## src/rtl/mips_pkg.sv

```systemverilog
// rtl/mips_pkg.sv - shared MIPS opcodes, ALUOp encodings and the packed control word
package mips_pkg;

    localparam logic [5:0] OP_RTYPE = 6'b000000;
    localparam logic [5:0] OP_LW    = 6'b100011;
    localparam logic [5:0] OP_SW    = 6'b101011;
    localparam logic [5:0] OP_BEQ   = 6'b000100;
    localparam logic [5:0] OP_J     = 6'b000010;

    localparam logic [1:0] ALUOP_ADD   = 2'b00;
    localparam logic [1:0] ALUOP_SUB   = 2'b01;
    localparam logic [1:0] ALUOP_FUNCT = 2'b10;

    // All-zero value of this word is a bubble.
    typedef struct packed {
        logic       regdst;
        logic       jump;
        logic       branch;
        logic       memread;
        logic       memtoreg;
        logic       memwrite;
        logic       alusrc;
        logic       regwrite;
        logic [1:0] aluop;
    } ctrl_t;

    function automatic logic [15:0] sat_inc16(input logic [15:0] v);
        return (v == 16'hFFFF) ? v : v + 16'd1;
    endfunction

endpackage

```

## src/rtl/load_use_detect.sv

```systemverilog
// rtl/load_use_detect.sv - combinational load-use hazard detection for the ID/EX stage
module load_use_detect #(
    parameter int RW = 5
) (
    input  logic          ex_valid_i,
    input  logic          ex_memread_i,
    input  logic [RW-1:0] ex_wreg_i,
    input  logic          id_valid_i,
    input  logic [RW-1:0] id_rs_i,
    input  logic [RW-1:0] id_rt_i,
    output logic          stall_o
);

    // A load into $0 never produces a value worth waiting for.
    assign stall_o = ex_valid_i && ex_memread_i && (ex_wreg_i != '0) && id_valid_i &&
                     ((ex_wreg_i == id_rs_i) || (ex_wreg_i == id_rt_i));

endmodule

```

## src/rtl/id_ex_stage.sv

```systemverilog
// rtl/id_ex_stage.sv - ID/EX pipeline register with flush/load-use bubbles and hold
// Optional feature: ID_EX_HAZARD_EN enables load-use detection and stall_out.
module id_ex_stage
    import mips_pkg::*;
#(
    parameter int DW = 32,
    parameter int RW = 5
) (
    input  logic          clk,
    input  logic          reset,
    input  logic          id_valid,
    input  logic          Regdst,
    input  logic          Jump,
    input  logic          Branch,
    input  logic          Memread,
    input  logic          MemtoReg,
    input  logic          Memwrite,
    input  logic          ALUSrc,
    input  logic          Regwrite,
    input  logic [1:0]    ALUOp,
    input  logic [DW-1:0] id_pc4,
    input  logic [DW-1:0] id_rd1,
    input  logic [DW-1:0] id_rd2,
    input  logic [DW-1:0] id_imm,
    input  logic [RW-1:0] id_rs,
    input  logic [RW-1:0] id_rt,
    input  logic [RW-1:0] id_rd,
    input  logic [5:0]    id_funct,
    input  logic          flush_in,
    input  logic          hold_in,
    output logic          ex_valid,
    output logic          ex_Regdst,
    output logic          ex_Jump,
    output logic          ex_Branch,
    output logic          ex_Memread,
    output logic          ex_MemtoReg,
    output logic          ex_Memwrite,
    output logic          ex_ALUSrc,
    output logic          ex_Regwrite,
    output logic [1:0]    ex_ALUOp,
    output logic [DW-1:0] ex_pc4,
    output logic [DW-1:0] ex_rd1,
    output logic [DW-1:0] ex_rd2,
    output logic [DW-1:0] ex_imm,
    output logic [RW-1:0] ex_rs,
    output logic [RW-1:0] ex_rt,
    output logic [RW-1:0] ex_rd,
    output logic [5:0]    ex_funct,
    output logic [RW-1:0] ex_wreg,
    output logic          stall_out,
    output logic [15:0]   bubble_count
);

    ctrl_t         id_ctrl, ctrl_d, ctrl_q;
    logic          valid_d, valid_q;
    logic [DW-1:0] pc4_d, pc4_q, rd1_d, rd1_q, rd2_d, rd2_q, imm_d, imm_q;
    logic [RW-1:0] rs_d, rs_q, rt_d, rt_q, rd_d, rd_q, wreg_d, wreg_q;
    logic [5:0]    funct_d, funct_q;
    logic [15:0]   bub_d, bub_q;
    logic [RW-1:0] id_wreg;
    logic          stall;

`ifdef ID_EX_HAZARD_EN
    load_use_detect #(.RW(RW)) u_load_use_detect (
        .ex_valid_i   (valid_q),
        .ex_memread_i (ctrl_q.memread),
        .ex_wreg_i    (wreg_q),
        .id_valid_i   (id_valid),
        .id_rs_i      (id_rs),
        .id_rt_i      (id_rt),
        .stall_o      (stall)
    );
`else
    assign stall = 1'b0;
`endif

    always_comb begin
        id_wreg          = Regdst ? id_rd : id_rt;
        id_ctrl.regdst   = Regdst;
        id_ctrl.jump     = Jump;
        id_ctrl.branch   = Branch;
        id_ctrl.memread  = Memread;
        id_ctrl.memtoreg = MemtoReg;
        id_ctrl.memwrite = Memwrite;
        id_ctrl.alusrc   = ALUSrc;
        id_ctrl.regwrite = Regwrite && (id_wreg != '0);
        id_ctrl.aluop    = ALUOp;
    end

    always_comb begin
        ctrl_d  = ctrl_q;
        valid_d = valid_q;
        pc4_d   = pc4_q;
        rd1_d   = rd1_q;
        rd2_d   = rd2_q;
        imm_d   = imm_q;
        rs_d    = rs_q;
        rt_d    = rt_q;
        rd_d    = rd_q;
        wreg_d  = wreg_q;
        funct_d = funct_q;
        bub_d   = bub_q;
        // Flush beats hold; a load-use bubble only happens when not frozen.
        if (flush_in || (!hold_in && stall)) begin
            ctrl_d  = '0;
            valid_d = 1'b0;
            pc4_d   = '0;
            rd1_d   = '0;
            rd2_d   = '0;
            imm_d   = '0;
            rs_d    = '0;
            rt_d    = '0;
            rd_d    = '0;
            wreg_d  = '0;
            funct_d = '0;
            bub_d   = sat_inc16(bub_q);
        end else if (!hold_in) begin
            ctrl_d  = id_valid ? id_ctrl : '0;
            valid_d = id_valid;
            pc4_d   = id_pc4;
            rd1_d   = id_rd1;
            rd2_d   = id_rd2;
            imm_d   = id_imm;
            rs_d    = id_rs;
            rt_d    = id_rt;
            rd_d    = id_rd;
            wreg_d  = id_wreg;
            funct_d = id_funct;
        end
    end

    always_ff @(posedge clk) begin
        if (reset) begin
            ctrl_q  <= '0;
            valid_q <= 1'b0;
            pc4_q   <= '0;
            rd1_q   <= '0;
            rd2_q   <= '0;
            imm_q   <= '0;
            rs_q    <= '0;
            rt_q    <= '0;
            rd_q    <= '0;
            wreg_q  <= '0;
            funct_q <= '0;
            bub_q   <= '0;
        end else begin
            ctrl_q  <= ctrl_d;
            valid_q <= valid_d;
            pc4_q   <= pc4_d;
            rd1_q   <= rd1_d;
            rd2_q   <= rd2_d;
            imm_q   <= imm_d;
            rs_q    <= rs_d;
            rt_q    <= rt_d;
            rd_q    <= rd_d;
            wreg_q  <= wreg_d;
            funct_q <= funct_d;
            bub_q   <= bub_d;
        end
    end

    assign ex_valid     = valid_q;
    assign ex_Regdst    = ctrl_q.regdst;
    assign ex_Jump      = ctrl_q.jump;
    assign ex_Branch    = ctrl_q.branch;
    assign ex_Memread   = ctrl_q.memread;
    assign ex_MemtoReg  = ctrl_q.memtoreg;
    assign ex_Memwrite  = ctrl_q.memwrite;
    assign ex_ALUSrc    = ctrl_q.alusrc;
    assign ex_Regwrite  = ctrl_q.regwrite;
    assign ex_ALUOp     = ctrl_q.aluop;
    assign ex_pc4       = pc4_q;
    assign ex_rd1       = rd1_q;
    assign ex_rd2       = rd2_q;
    assign ex_imm       = imm_q;
    assign ex_rs        = rs_q;
    assign ex_rt        = rt_q;
    assign ex_rd        = rd_q;
    assign ex_funct     = funct_q;
    assign ex_wreg      = wreg_q;
    assign stall_out    = stall;
    assign bubble_count = bub_q;

endmodule
```

## config.mk

```make
export PLATFORM = asap7
export DESIGN_NAME = id_ex_stage
export DESIGN_NICKNAME = d
export VERILOG_FILES = /design/src/rtl/mips_pkg.sv /design/src/rtl/load_use_detect.sv /design/src/rtl/id_ex_stage.sv
export SDC_FILE = /design/constraint.sdc
export NUM_CORES = 1
export LEC_CHECK = 0
export CORE_ASPECT_RATIO = 0.7
export CORE_MARGIN = 0.5
export CORE_UTILIZATION = 65
export CORNER = BC
export CTS_CLUSTER_DIAMETER = 10
export DETAILED_ROUTE_END_ITERATION = 8
export DONT_BUFFER_PORTS = 1
export PLACE_DENSITY = 0.95
export SLEW_MARGIN = 15
export SYNTH_ARGS = -nofsm -noshare
export SYNTH_HDL_FRONTEND = slang
export SYNTH_SLANG_ARGS = --single-unit
```

## constraint.sdc

```tcl
# times in ps, capacitances in fF
create_clock -name clk -period 300 [get_ports clk]
set_input_delay 30 -clock clk [delete_from_list [all_inputs] [get_ports clk]]
set_output_delay 30 -clock clk [all_outputs]
set_load 0.5 [all_outputs]
```

==> impl_results.md, run 1 <==
* HP Class: input port to register
* PD cells at 16000 nW/um^2
* Outcome: completed
* Top-area cell type share of the netlist area at 49.2%
* # Max-Cap Violations at 0
* Fin crit share at 69.0%
* # port buffers at 0
* CTS buffer count at 17
* CTS root buf: BUFx4
* Die Height at 11.7 um
* First-pass GRT wire length at 3800 um
* Clk sink count at 181
* Post_cts resized at 0
* Final Max Slew Viols at 0
* Critical Path Start Type: register
* Crit-path max FO at 6
* Vias per inst at 7.53
* Final non-filler cell area at 126 um^2
* DR WL/cell at 2.39 um
* Switching power at 0.469 mW
* Setup TNS at 0 ps
* Area leader, netlist: DFFHQNx1
* Crit path cell chain: OR4x1, OR4x2, OAI21x1, XNOR2x2, AND2x2
* Reg2Reg Depth at 5
* Pwr Total at 2.03 mW
* DRT Wirelength at 2580 um
* Clock network fraction of total power at 41.8%
* Share of cells above drive strength 1 at 57.4%
* Yosys warnings at 1
* Cells on Worst Hold Path at 4
* Ant. Diodes at 0
* Hold Vio Cnt, Final at 0
* Max incr delay on CP at 51 ps
* Largest net degree at the start of global routing at 170
* Starting Density at 66.6%
* I/O Pins at 346
* Distinct cell type count after synthesis at 28
* Vias at 8124
* Row cnt at 39
* Final setup violation count at 0
* Post-Layout Cell Count at 1079
* Worst setup EP type: register
* Worst EP required at 356 ps
* CTS Buffer Depth at 2
* Commonest cells after routing, fill and taps aside: 191 x BUFx2, 186 x INVx1, 181 x DFFHQNx1
* Layout fillers at 561
* Initial DRC count at 232
* Clock Skew at 4.30 ps
* Critical path arrival at 263 ps
* Overflow after GRT at 0
* Detail Placement HPWL at 1500 um
* Post-synthesis area per instance at 0.129 um^2
* Max transition margin at 14.2%
* Drt drc at 0
* Ranking of synthesized cells by area: DFFHQNx1 49%, OA211x2 17%, OR2x2 12%
* Drt pass-1 iters at 4
* Core area at 161 um^2
* Synth-to-Final Area Change at 17.9%
* Clock-pin slew on the worst setup and hold paths at 15 ps
* CTS tree: done
* Gr usage total at 15.6%
* CTS H-tree lvls at 4
* Synth Cell Area at 107 um^2
* Sequential fraction of the synthesis area at 49.2%
* RePlAce Congestion at 0.582
* Flop pwr share at 47.5%
* Switching share of power at 23.2%
* Post-Place Cell Area at 106 um^2
* Combinational share of power at 10.7%
* P_int at 1.56 mW
* Crit-path slowest cell: DFFHQNx1
* Hold slack at 2.47 ps
* Placed insts at 858
* ANT nets after route at 0
* RSZ-0062 raised after global routing: false
* Most common cell after layout, fill and taps aside: BUFx2
* Number of global-route vias before repair at 7590
* Worst Tran Pin Value at 274 ps
* Post-synthesis cell count at 833
* Seq cells post-synth at 181
* Die area at 192 um^2
* Max Freq at 4.83 GHz
* Clock Latency Late Sink at 64 ps
* Critical path class: register to register
* Die W at 16.4 um
* Synth Net Count at 997
* Final Critical Period at 207 ps
* Nets at 1153
* LEAKAGE at 84.8 nW
* Worst ir drop on vdd at 6.68 mV
==> cells by family (layout without fill, tap and decap cells) <==
family                    Yosys count  count (layout)  synth area share, %
xor gates and xnor gates            7               7                 1.06
AOI/OAI and AO/OA                 187             187                 20.3
DFF                               181             181                 49.2
other                               1               1               0.0408
and+or+nand+nor                   211             211                 17.7
buffers and inverters             246             414                 11.7
==> area by class of cell <==
type,instances,area [um^2],area share (%)
clock buffers,22,4.78,3.78
multi-input cells,405,42.0,33.2
inverters,187,8.19,6.48
clock inverters,9,1.75,1.38
repair buffers,196,14.6,11.6
flip-flops and latches,181,52.8,41.7
tie cells,1,0.0437,0.0346
well taps,78,2.27,1.80
==> metrics by stage <==
| step | util, % | setup WS, ps |
|---|---|---|
| 2_1_floorplan | - | 104 |
| 3_3_place_gp | 65.9 | 96.9 |
| 3_5_place_dp | 65.9 | 94.6 |
| 4_1_cts | 78.1 | 94.9 |
| 5_1_grt | 78.6 | 89.7 |
| 6_report | 78.6 | 93.0 |
==> timing repair <==
item	in CTS	in global routing
setup buffers	0	0
endpoints found under the hold margin	180	11
hold buffers	179	11
==> state kept, by name, summed over array words and instances (netlist names), 2 cells and up <==
signal,flops
ex_wreg,5
ex_rd2,32
ex_rt,5
ex_ALUOp,2
ex_rd1,32
ex_funct,6
ex_rd,5
ex_pc4,32
ex_rs,5
bubble_count,16
ex_imm,32
==> power by group through the flow <==
stage	sequential (mW)	clock [mW]	combinational [mW]
final	0.962	0.846	0.218
after CTS	0.962	0.844	0.205
after floorplan	0.989	0	0.156
after global routing	0.962	0.872	0.226
after detailed placement	0.990	0	0.150
after global placement	0.990	0	0.149
==> synthesized netlist by cell type, drive strengths merged <==
master	number
OAI21	2
OR2	150
XNOR2	7
OR4	9
OA21	6
AO32	1
AO21	8
AOI211	3
NOR2	7
NAND2	5
TIELO	1
AND3	3
AO22	9
OR5	4
OA211	157
AOI21	1
AND5	2
INV	187
NOR3	2
OR3	4
BUF	59
DFFHQN	181
AND2	25
==> metal layers <==
layer	share of wire, %	GRT usage, %	wire length (um)	vias to the layer above
M1	-	-	-	2975
M2	29	31.7	750	4027
M3	48	31.2	1230	885
M4	17	7.97	427	237
M5	6.6	6.02	171	0
M6	0	0	0	0
M7	0	0	0	-
==> critical path: cells and delay by family (launching register included) <==
kind             cells  cell delay (ps)
AO/OA/AOI/OAI        1               26
XOR/XNOR             1               27
flip-flops           1               51
AND/OR/NAND/NOR      3               94
==> final timing paths <==
path	startpoint	slack [ps]	endpoint
hold / removal	flush_in	2	bubble_count[13]
hold reg to reg	bubble_count[15]	41	bubble_count[15]
setup / recovery	bubble_count[8]	93	bubble_count[0]
setup reg to reg	bubble_count[8]	93	bubble_count[0]
No activity file was read; power rests on OpenSTA's default activity.
==> run 2, diff against run 1 <==
CORE_UTILIZATION = 57   (was 65)
PLACE_DENSITY = 0.9   (was 0.95)
clock period = 170 ps   (was 300 ps; I/O delays follow)
==> impl_results.md, run 2 (synthesis results as in run 1) <==
* Hold Vio Cnt, Final at 0 (unchanged)
* M4 WL at 548 um (+28%)
* Critical Path Start Type: register
* M3 WL post-DR at 1660 um (+35%)
* Crit-path max FO at 4 (-2)
* Final worst slack at -24.2 ps (-117 ps)
* RePlAce Congestion at 0.586 (+0.77%)
* Reg2Reg Depth at 6 (+1)
* Setup TNS at -229 ps (-229 ps)
* Final Critical Period at 194 ps (-12.7 ps)
* Worst setup startpoint: bubble_count[4]
* Drt drc at 0 (unchanged)
* Critical path class: register to register
* M2 usage in global routing at 29.8% (-1.8 points)
* Hold_sp: hold_in
* Clock-pin slew on the worst setup and hold paths at 15 ps (about the same)
* Most common cell after layout, fill and taps aside: BUFx2
* Drt pass-1 iters at 4 (unchanged)
* Worst setup EP type: register
* CTS root buf: BUFx4
* Worst EP required at 223 ps (-133 ps)
* LEAKAGE at 102 nW (+20%)
* HP Class: input port to register
* Clock Skew at 4.77 ps (+0.475 ps)
* Worst ir drop on vdd at 15.6 mV (+130%)
* Commonest cells after routing, fill and taps aside: 376 x BUFx2, 186 x INVx1, 180 x DFFHQNx1
* Fin crit share at 114% (+45 points)
* CTS tree: done
* Violated checks: setup timing
* Largest net degree at the start of global routing at 172 (+1.2%)
* CTS H-tree lvls at 4 (unchanged)
* ANT nets after route at 0 (unchanged)
* RSZ-0062 raised after global routing: true
* GRT busiest layer: M3
* # port buffers at 0 (unchanged)
* Max Freq at 5.15 GHz (+6.6%)
* Critical path arrival at 248 ps (-15 ps)
* GR Layer Usage M4 at 8.26% (+0.29 points)
* Max transition margin at 53.7% (+39 points)
* Core area at 185 um^2 (+15%)
* R2R setup slack at -24 ps (-117 ps)
* Final Max Slew Viols at 0 (unchanged)
* R2r startpoint: bubble_count[4]
* Final setup violation count at 15 (+15)
* Die area at 217 um^2 (+13%)
* Outcome: finished, violations left
* CTS Buffer Depth at 2 (unchanged)
* M3 Use GR at 29.8% (-1.4 points)
* DR WL/cell at 2.52 um (+5.6%)
* Cells on Worst Hold Path at 3 (-1)
* # Max-Cap Violations at 0 (unchanged)
* DRT Wirelength at 3290 um (+28%)
* Final core occ at 78.2% (-0.34 points)
* Number of global-route vias before repair at 7888 (+3.9%)
* Clock Latency Late Sink at 64 ps (about the same)
* CTS buffer count at 17 (unchanged)
* Worst Tran Pin Value at 148 ps (-126 ps)
* Share of cells above drive strength 1 at 65.5% (+8.1 points)
* Detail Placement HPWL at 1580 um (+5.3%)
* First-pass GRT wire length at 4050 um (+6.5%)
* I/O Pins at 346 (unchanged)
* Die Height at 12.5 um (+6.2%)
* Clk sink count at 181 (unchanged)
* Overflow after GRT at 0 (unchanged)
* Row cnt at 42 (+7.7%)
* Synth-to-Final Area Change at 34.9%
* Nets at 1374 (+19%)
* Initial DRC count at 217 (-6.5%)
* Pwr Total at 3.79 mW (+87%)
* Vias at 9615 (+18%)
* Ant. Diodes at 0 (unchanged)
* Vias per inst at 7.36 (-2.2%)
* PD cells at 26200 nW/um^2 (+64%)
* Gr usage total at 14.9% (-0.71 points)
* Starting Density at 58.0% (-8.7 points)
* M2 WL at 910 um (+21%)
* Die W at 17.4 um (+6.4%)
-- run 2: area by class of cell --
cell class | count | area [um^2]
flip-flops and latches | 181 | 52.8
multi-input cells | 405 | 42.5
fillers | 583 | 40.3
repair buffers | 417 | 31.7
inverters | 187 | 8.19
clock buffers | 23 | 5.38
well taps | 84 | 2.45
clock inverters | 8 | 1.63
tie cells | 1 | 0.0437
-- run 2: final timing paths --
| check | endpoint |
|---|---|
| worst min register to register | bubble_count[15] |
| worst max-delay path | bubble_count[11] |
| worst min-delay path | ex_funct[1] |
| worst max register to register | bubble_count[11] |
-- run 2: report_power, final --
part	total [mW]	switching (mW)	internal [mW]
logic	0.496	0.191	0.304
clock network	1.60	0.658	0.943
registers	1.70	0.0220	1.68
total	3.79	0.872	2.92
-- run 2: timing repair --
| item | in CTS | in global routing |
|---|---|---|
| pin swaps | 20 | 8 |
| resized for setup | 3 | 3 |
| endpoints found under the setup margin | 14 | 15 |
| endpoints found under the hold margin | 181 | 104 |
| hold buffers | 187 | 189 |
| setup buffers | 3 | 1 |
-- run 2: critical path: stages, from the launching register on --
cell	delay, ps
DFFHQNx1	39
OR5x1	46
BUFx3	23
NOR2x2	9
AND5x2	30
XNOR2x2	22
AND2x2	14
-- run 2: stage by stage --
step / instance area, um^2 / setup WS, ps / hold WS (ps) / cells
floorplan: 107 / -26.1 / 30.9 / 833
global placement: 109 / -16.5 / 12.6 / 895
detailed placement: 109 / -17.4 / 13.2 / 895
CTS: 131 / -16.2 / -55.4 / 1116
global route: 145 / -25.5 / -0.753 / 1306
finish: 145 / -24.2 / 1.35 / 1306
-- run 2: per-layer routing --
metal  vias up  share of wire (%)
M1        3417                  -
M5           0                5.5
M4         254                 17
M3        1107                 50
M7           -                  0
M6           0                  0
M2        4837                 28
==> run 3, diff against run 2 <==
GPL_ROUTABILITY_DRIVEN = 0   (was unset)
REMOVE_ABC_BUFFERS = 1   (was unset)
SETUP_SLACK_MARGIN = 20.0   (was unset)
==> impl_results.md, run 3 (synthesis results as in run 1) <==
* Worst setup EP type: register
* CTS tree: done
* Worst Tran Pin Value at 203 ps (+55.0 ps)
* Starting Density at 58.0% (unchanged)
* Critical path arrival at 247 ps (about the same)
* Switching power at 0.909 mW (+4.3%)
* Detail Placement HPWL at 1530 um (-3.7%)
* Clock Skew at 3.87 ps (-0.906 ps)
* Critical Path Start Type: register
* M3 Use GR at 27.3% (-2.5 points)
* Gr usage total at 14.2% (-0.73 points)
* First-pass GRT wire length at 3890 um (-3.9%)
* Vias at 9597 (-0.19%)
* Final Max Slew Viols at 0 (unchanged)
* ANT nets after route at 0 (unchanged)
* Hold Vio Cnt, Final at 2 (+2)
* DRT Wirelength at 3280 um (-0.36%)
* I/O Pins at 346 (unchanged)
* Critical path class: register to register
* M2 usage in global routing at 29.5% (-0.29 points)
* Largest net degree at the start of global routing at 172 (unchanged)
* Core area at 185 um^2 (unchanged)
* CTS H-tree lvls at 4 (unchanged)
* LEAKAGE at 102 nW (+0.65%)
* Violated checks: hold timing, setup timing
* CTS root buf: BUFx4
* Nets at 1384 (+0.73%)
* HP Class: input port to register
* Flop pwr share at 44.9% (about the same)
* CTS buffer count at 17 (unchanged)
* Overflow after GRT at 0 (unchanged)
* Setup TNS at -195 ps (+34.2 ps)
* # Max-Cap Violations at 0 (unchanged)
* Die W at 17.4 um (unchanged)
* Commonest cells after routing, fill and taps aside: 388 x BUFx2, 179 x DFFHQNx1, 176 x INVx1
* Clock-pin slew on the worst setup and hold paths at 14 ps (about the same)
* Clock Latency Late Sink at 63 ps (about the same)
* Pwr Total at 3.78 mW (-0.32%)
* Most common cell after layout, fill and taps aside: BUFx2
* Drt pass-1 iters at 4 (unchanged)
* PD cells at 26100 nW/um^2 (-0.45%)
* Max transition margin at 36.5% (-17 points)
* Worst EP required at 224 ps (about the same)
* Final worst slack at -23.0 ps (+1.26 ps)
* Clk sink count at 181 (unchanged)
* Switching share of power at 24.0% (+1.1 points)
* RSZ-0062 raised after global routing: true
* Crit-path max FO at 5 (+1)
* # port buffers at 0 (unchanged)
* Final setup violation count at 14 (-1)
* Placed insts at 887 (-0.89%)
* Final core occ at 78.3% (+0.10 points)
* GRT busiest layer: M2
* Die Height at 12.5 um (unchanged)
* Combinational share of power at 13.1% (about the same)
* GR Layer Usage M4 at 8.51% (+0.25 points)
* Row cnt at 42 (unchanged)
* Drt drc at 0 (unchanged)
* DR WL/cell at 2.49 um (-1.2%)
* Final Critical Period at 193 ps (-1.26 ps)
* CTS Buffer Depth at 2 (unchanged)
* Share of cells above drive strength 1 at 66.4% (+0.88 points)
* Fin crit share at 114% (-0.74 points)
* Post-Layout Cell Count at 1317 (+0.84%)
* Die area at 217 um^2 (unchanged)
* Ant. Diodes at 0 (unchanged)
* P_int at 2.87 mW (-1.7%)
* Clock network fraction of total power at 42.0% (-0.2 points)
* Synth-to-Final Area Change at 35.1%
* Number of global-route vias before repair at 7554 (-4.2%)
* Vias per inst at 7.29 (-1.0%)
* Outcome: finished, violations left
* Hold slack at -1.13 ps (-2.48 ps)
* Max Freq at 5.18 GHz (+0.65%)
* Initial DRC count at 272 (+25%)
* R2R setup slack at -23 ps (about the same)
* Worst ir drop on vdd at 16.3 mV (+4.8%)
[run 3: cell count changes in the layout (fill, tap and decap cells not counted), moves of 2 or more]
| cell | before | now |
|---|---|---|
| INVx2 | 1 | 9 |
| BUFx3 | 34 | 37 |
| INVx6 | 0 | 3 |
| CKINVDCx5p33 | 3 | 1 |
| NOR2x1 | 4 | 6 |
| CKINVDCx6p67 | 1 | 4 |
| BUFx2 | 376 | 388 |
| NOR2x2 | 3 | 1 |
| BUFx6f | 6 | 4 |
| BUFx12 | 3 | 1 |
| INVx1 | 186 | 176 |
[run 3: through the flow]
| stage | instance area (um^2) | setup slack (ps) |
|---|---|---|
| 2_1_floorplan | 103 | -160 |
| 3_3_place_gp | 108 | -18.8 |
| 3_5_place_dp | 108 | -20.9 |
| 4_1_cts | 130 | -14.3 |
| 5_1_grt | 145 | -22.7 |
| 6_report | 145 | -23.0 |
[run 3: final cells by class]
type | count | area [um^2]
inverters | 187 | 8.37
repair buffers | 427 | 32.0
well taps | 84 | 2.45
clock buffers | 23 | 5.06
multi-input cells | 405 | 42.0
clock inverters | 9 | 2.17
fillers | 557 | 40.1
flip-flops and latches | 181 | 52.8
tie cells | 1 | 0.0437
[run 3: timing repair]
| item | CTS | global route |
|---|---|---|
| endpoints found under the hold margin | 181 | 114 |
| setup endpoints to repair | 19 | 25 |
| pin swaps | 20 | 6 |
| setup buffers | 6 | 6 |
| hold buffers | 187 | 199 |
| resized for setup | 4 | 13 |
[run 3: worst max-delay path, cell delays in order (launching register included)]
cell	delay [ps]
DFFHQNx1	41
OR5x1	45
BUFx3	21
NOR2x1	10
AND5x1	30
XNOR2x2	22
AND2x2	14
[run 3: layer usage]
metal	share of wire, %	wire, um
M7	0	0
M6	0.030	1
M2	28	907
M3	49	1590
M5	5.3	173
M4	19	608
[run 3: final timing paths]
kind	start	end	cells past startpoint
min reg2reg	bubble_count[15]	bubble_count[15]	2
min	hold_in	ex_rd2[8]	3
max	bubble_count[3]	bubble_count[11]	6
max reg2reg	bubble_count[3]	bubble_count[11]	6
[run 3: power by group through the flow]
stage	Sequential (mW)	Clock, mW	Combinational [mW]
final	1.70	1.59	0.494
after global routing	1.70	1.63	0.505
after CTS	1.70	1.59	0.362
after detailed placement	1.75	0	0.270
after global placement	1.75	0	0.268
after floorplan	1.75	0	0.252
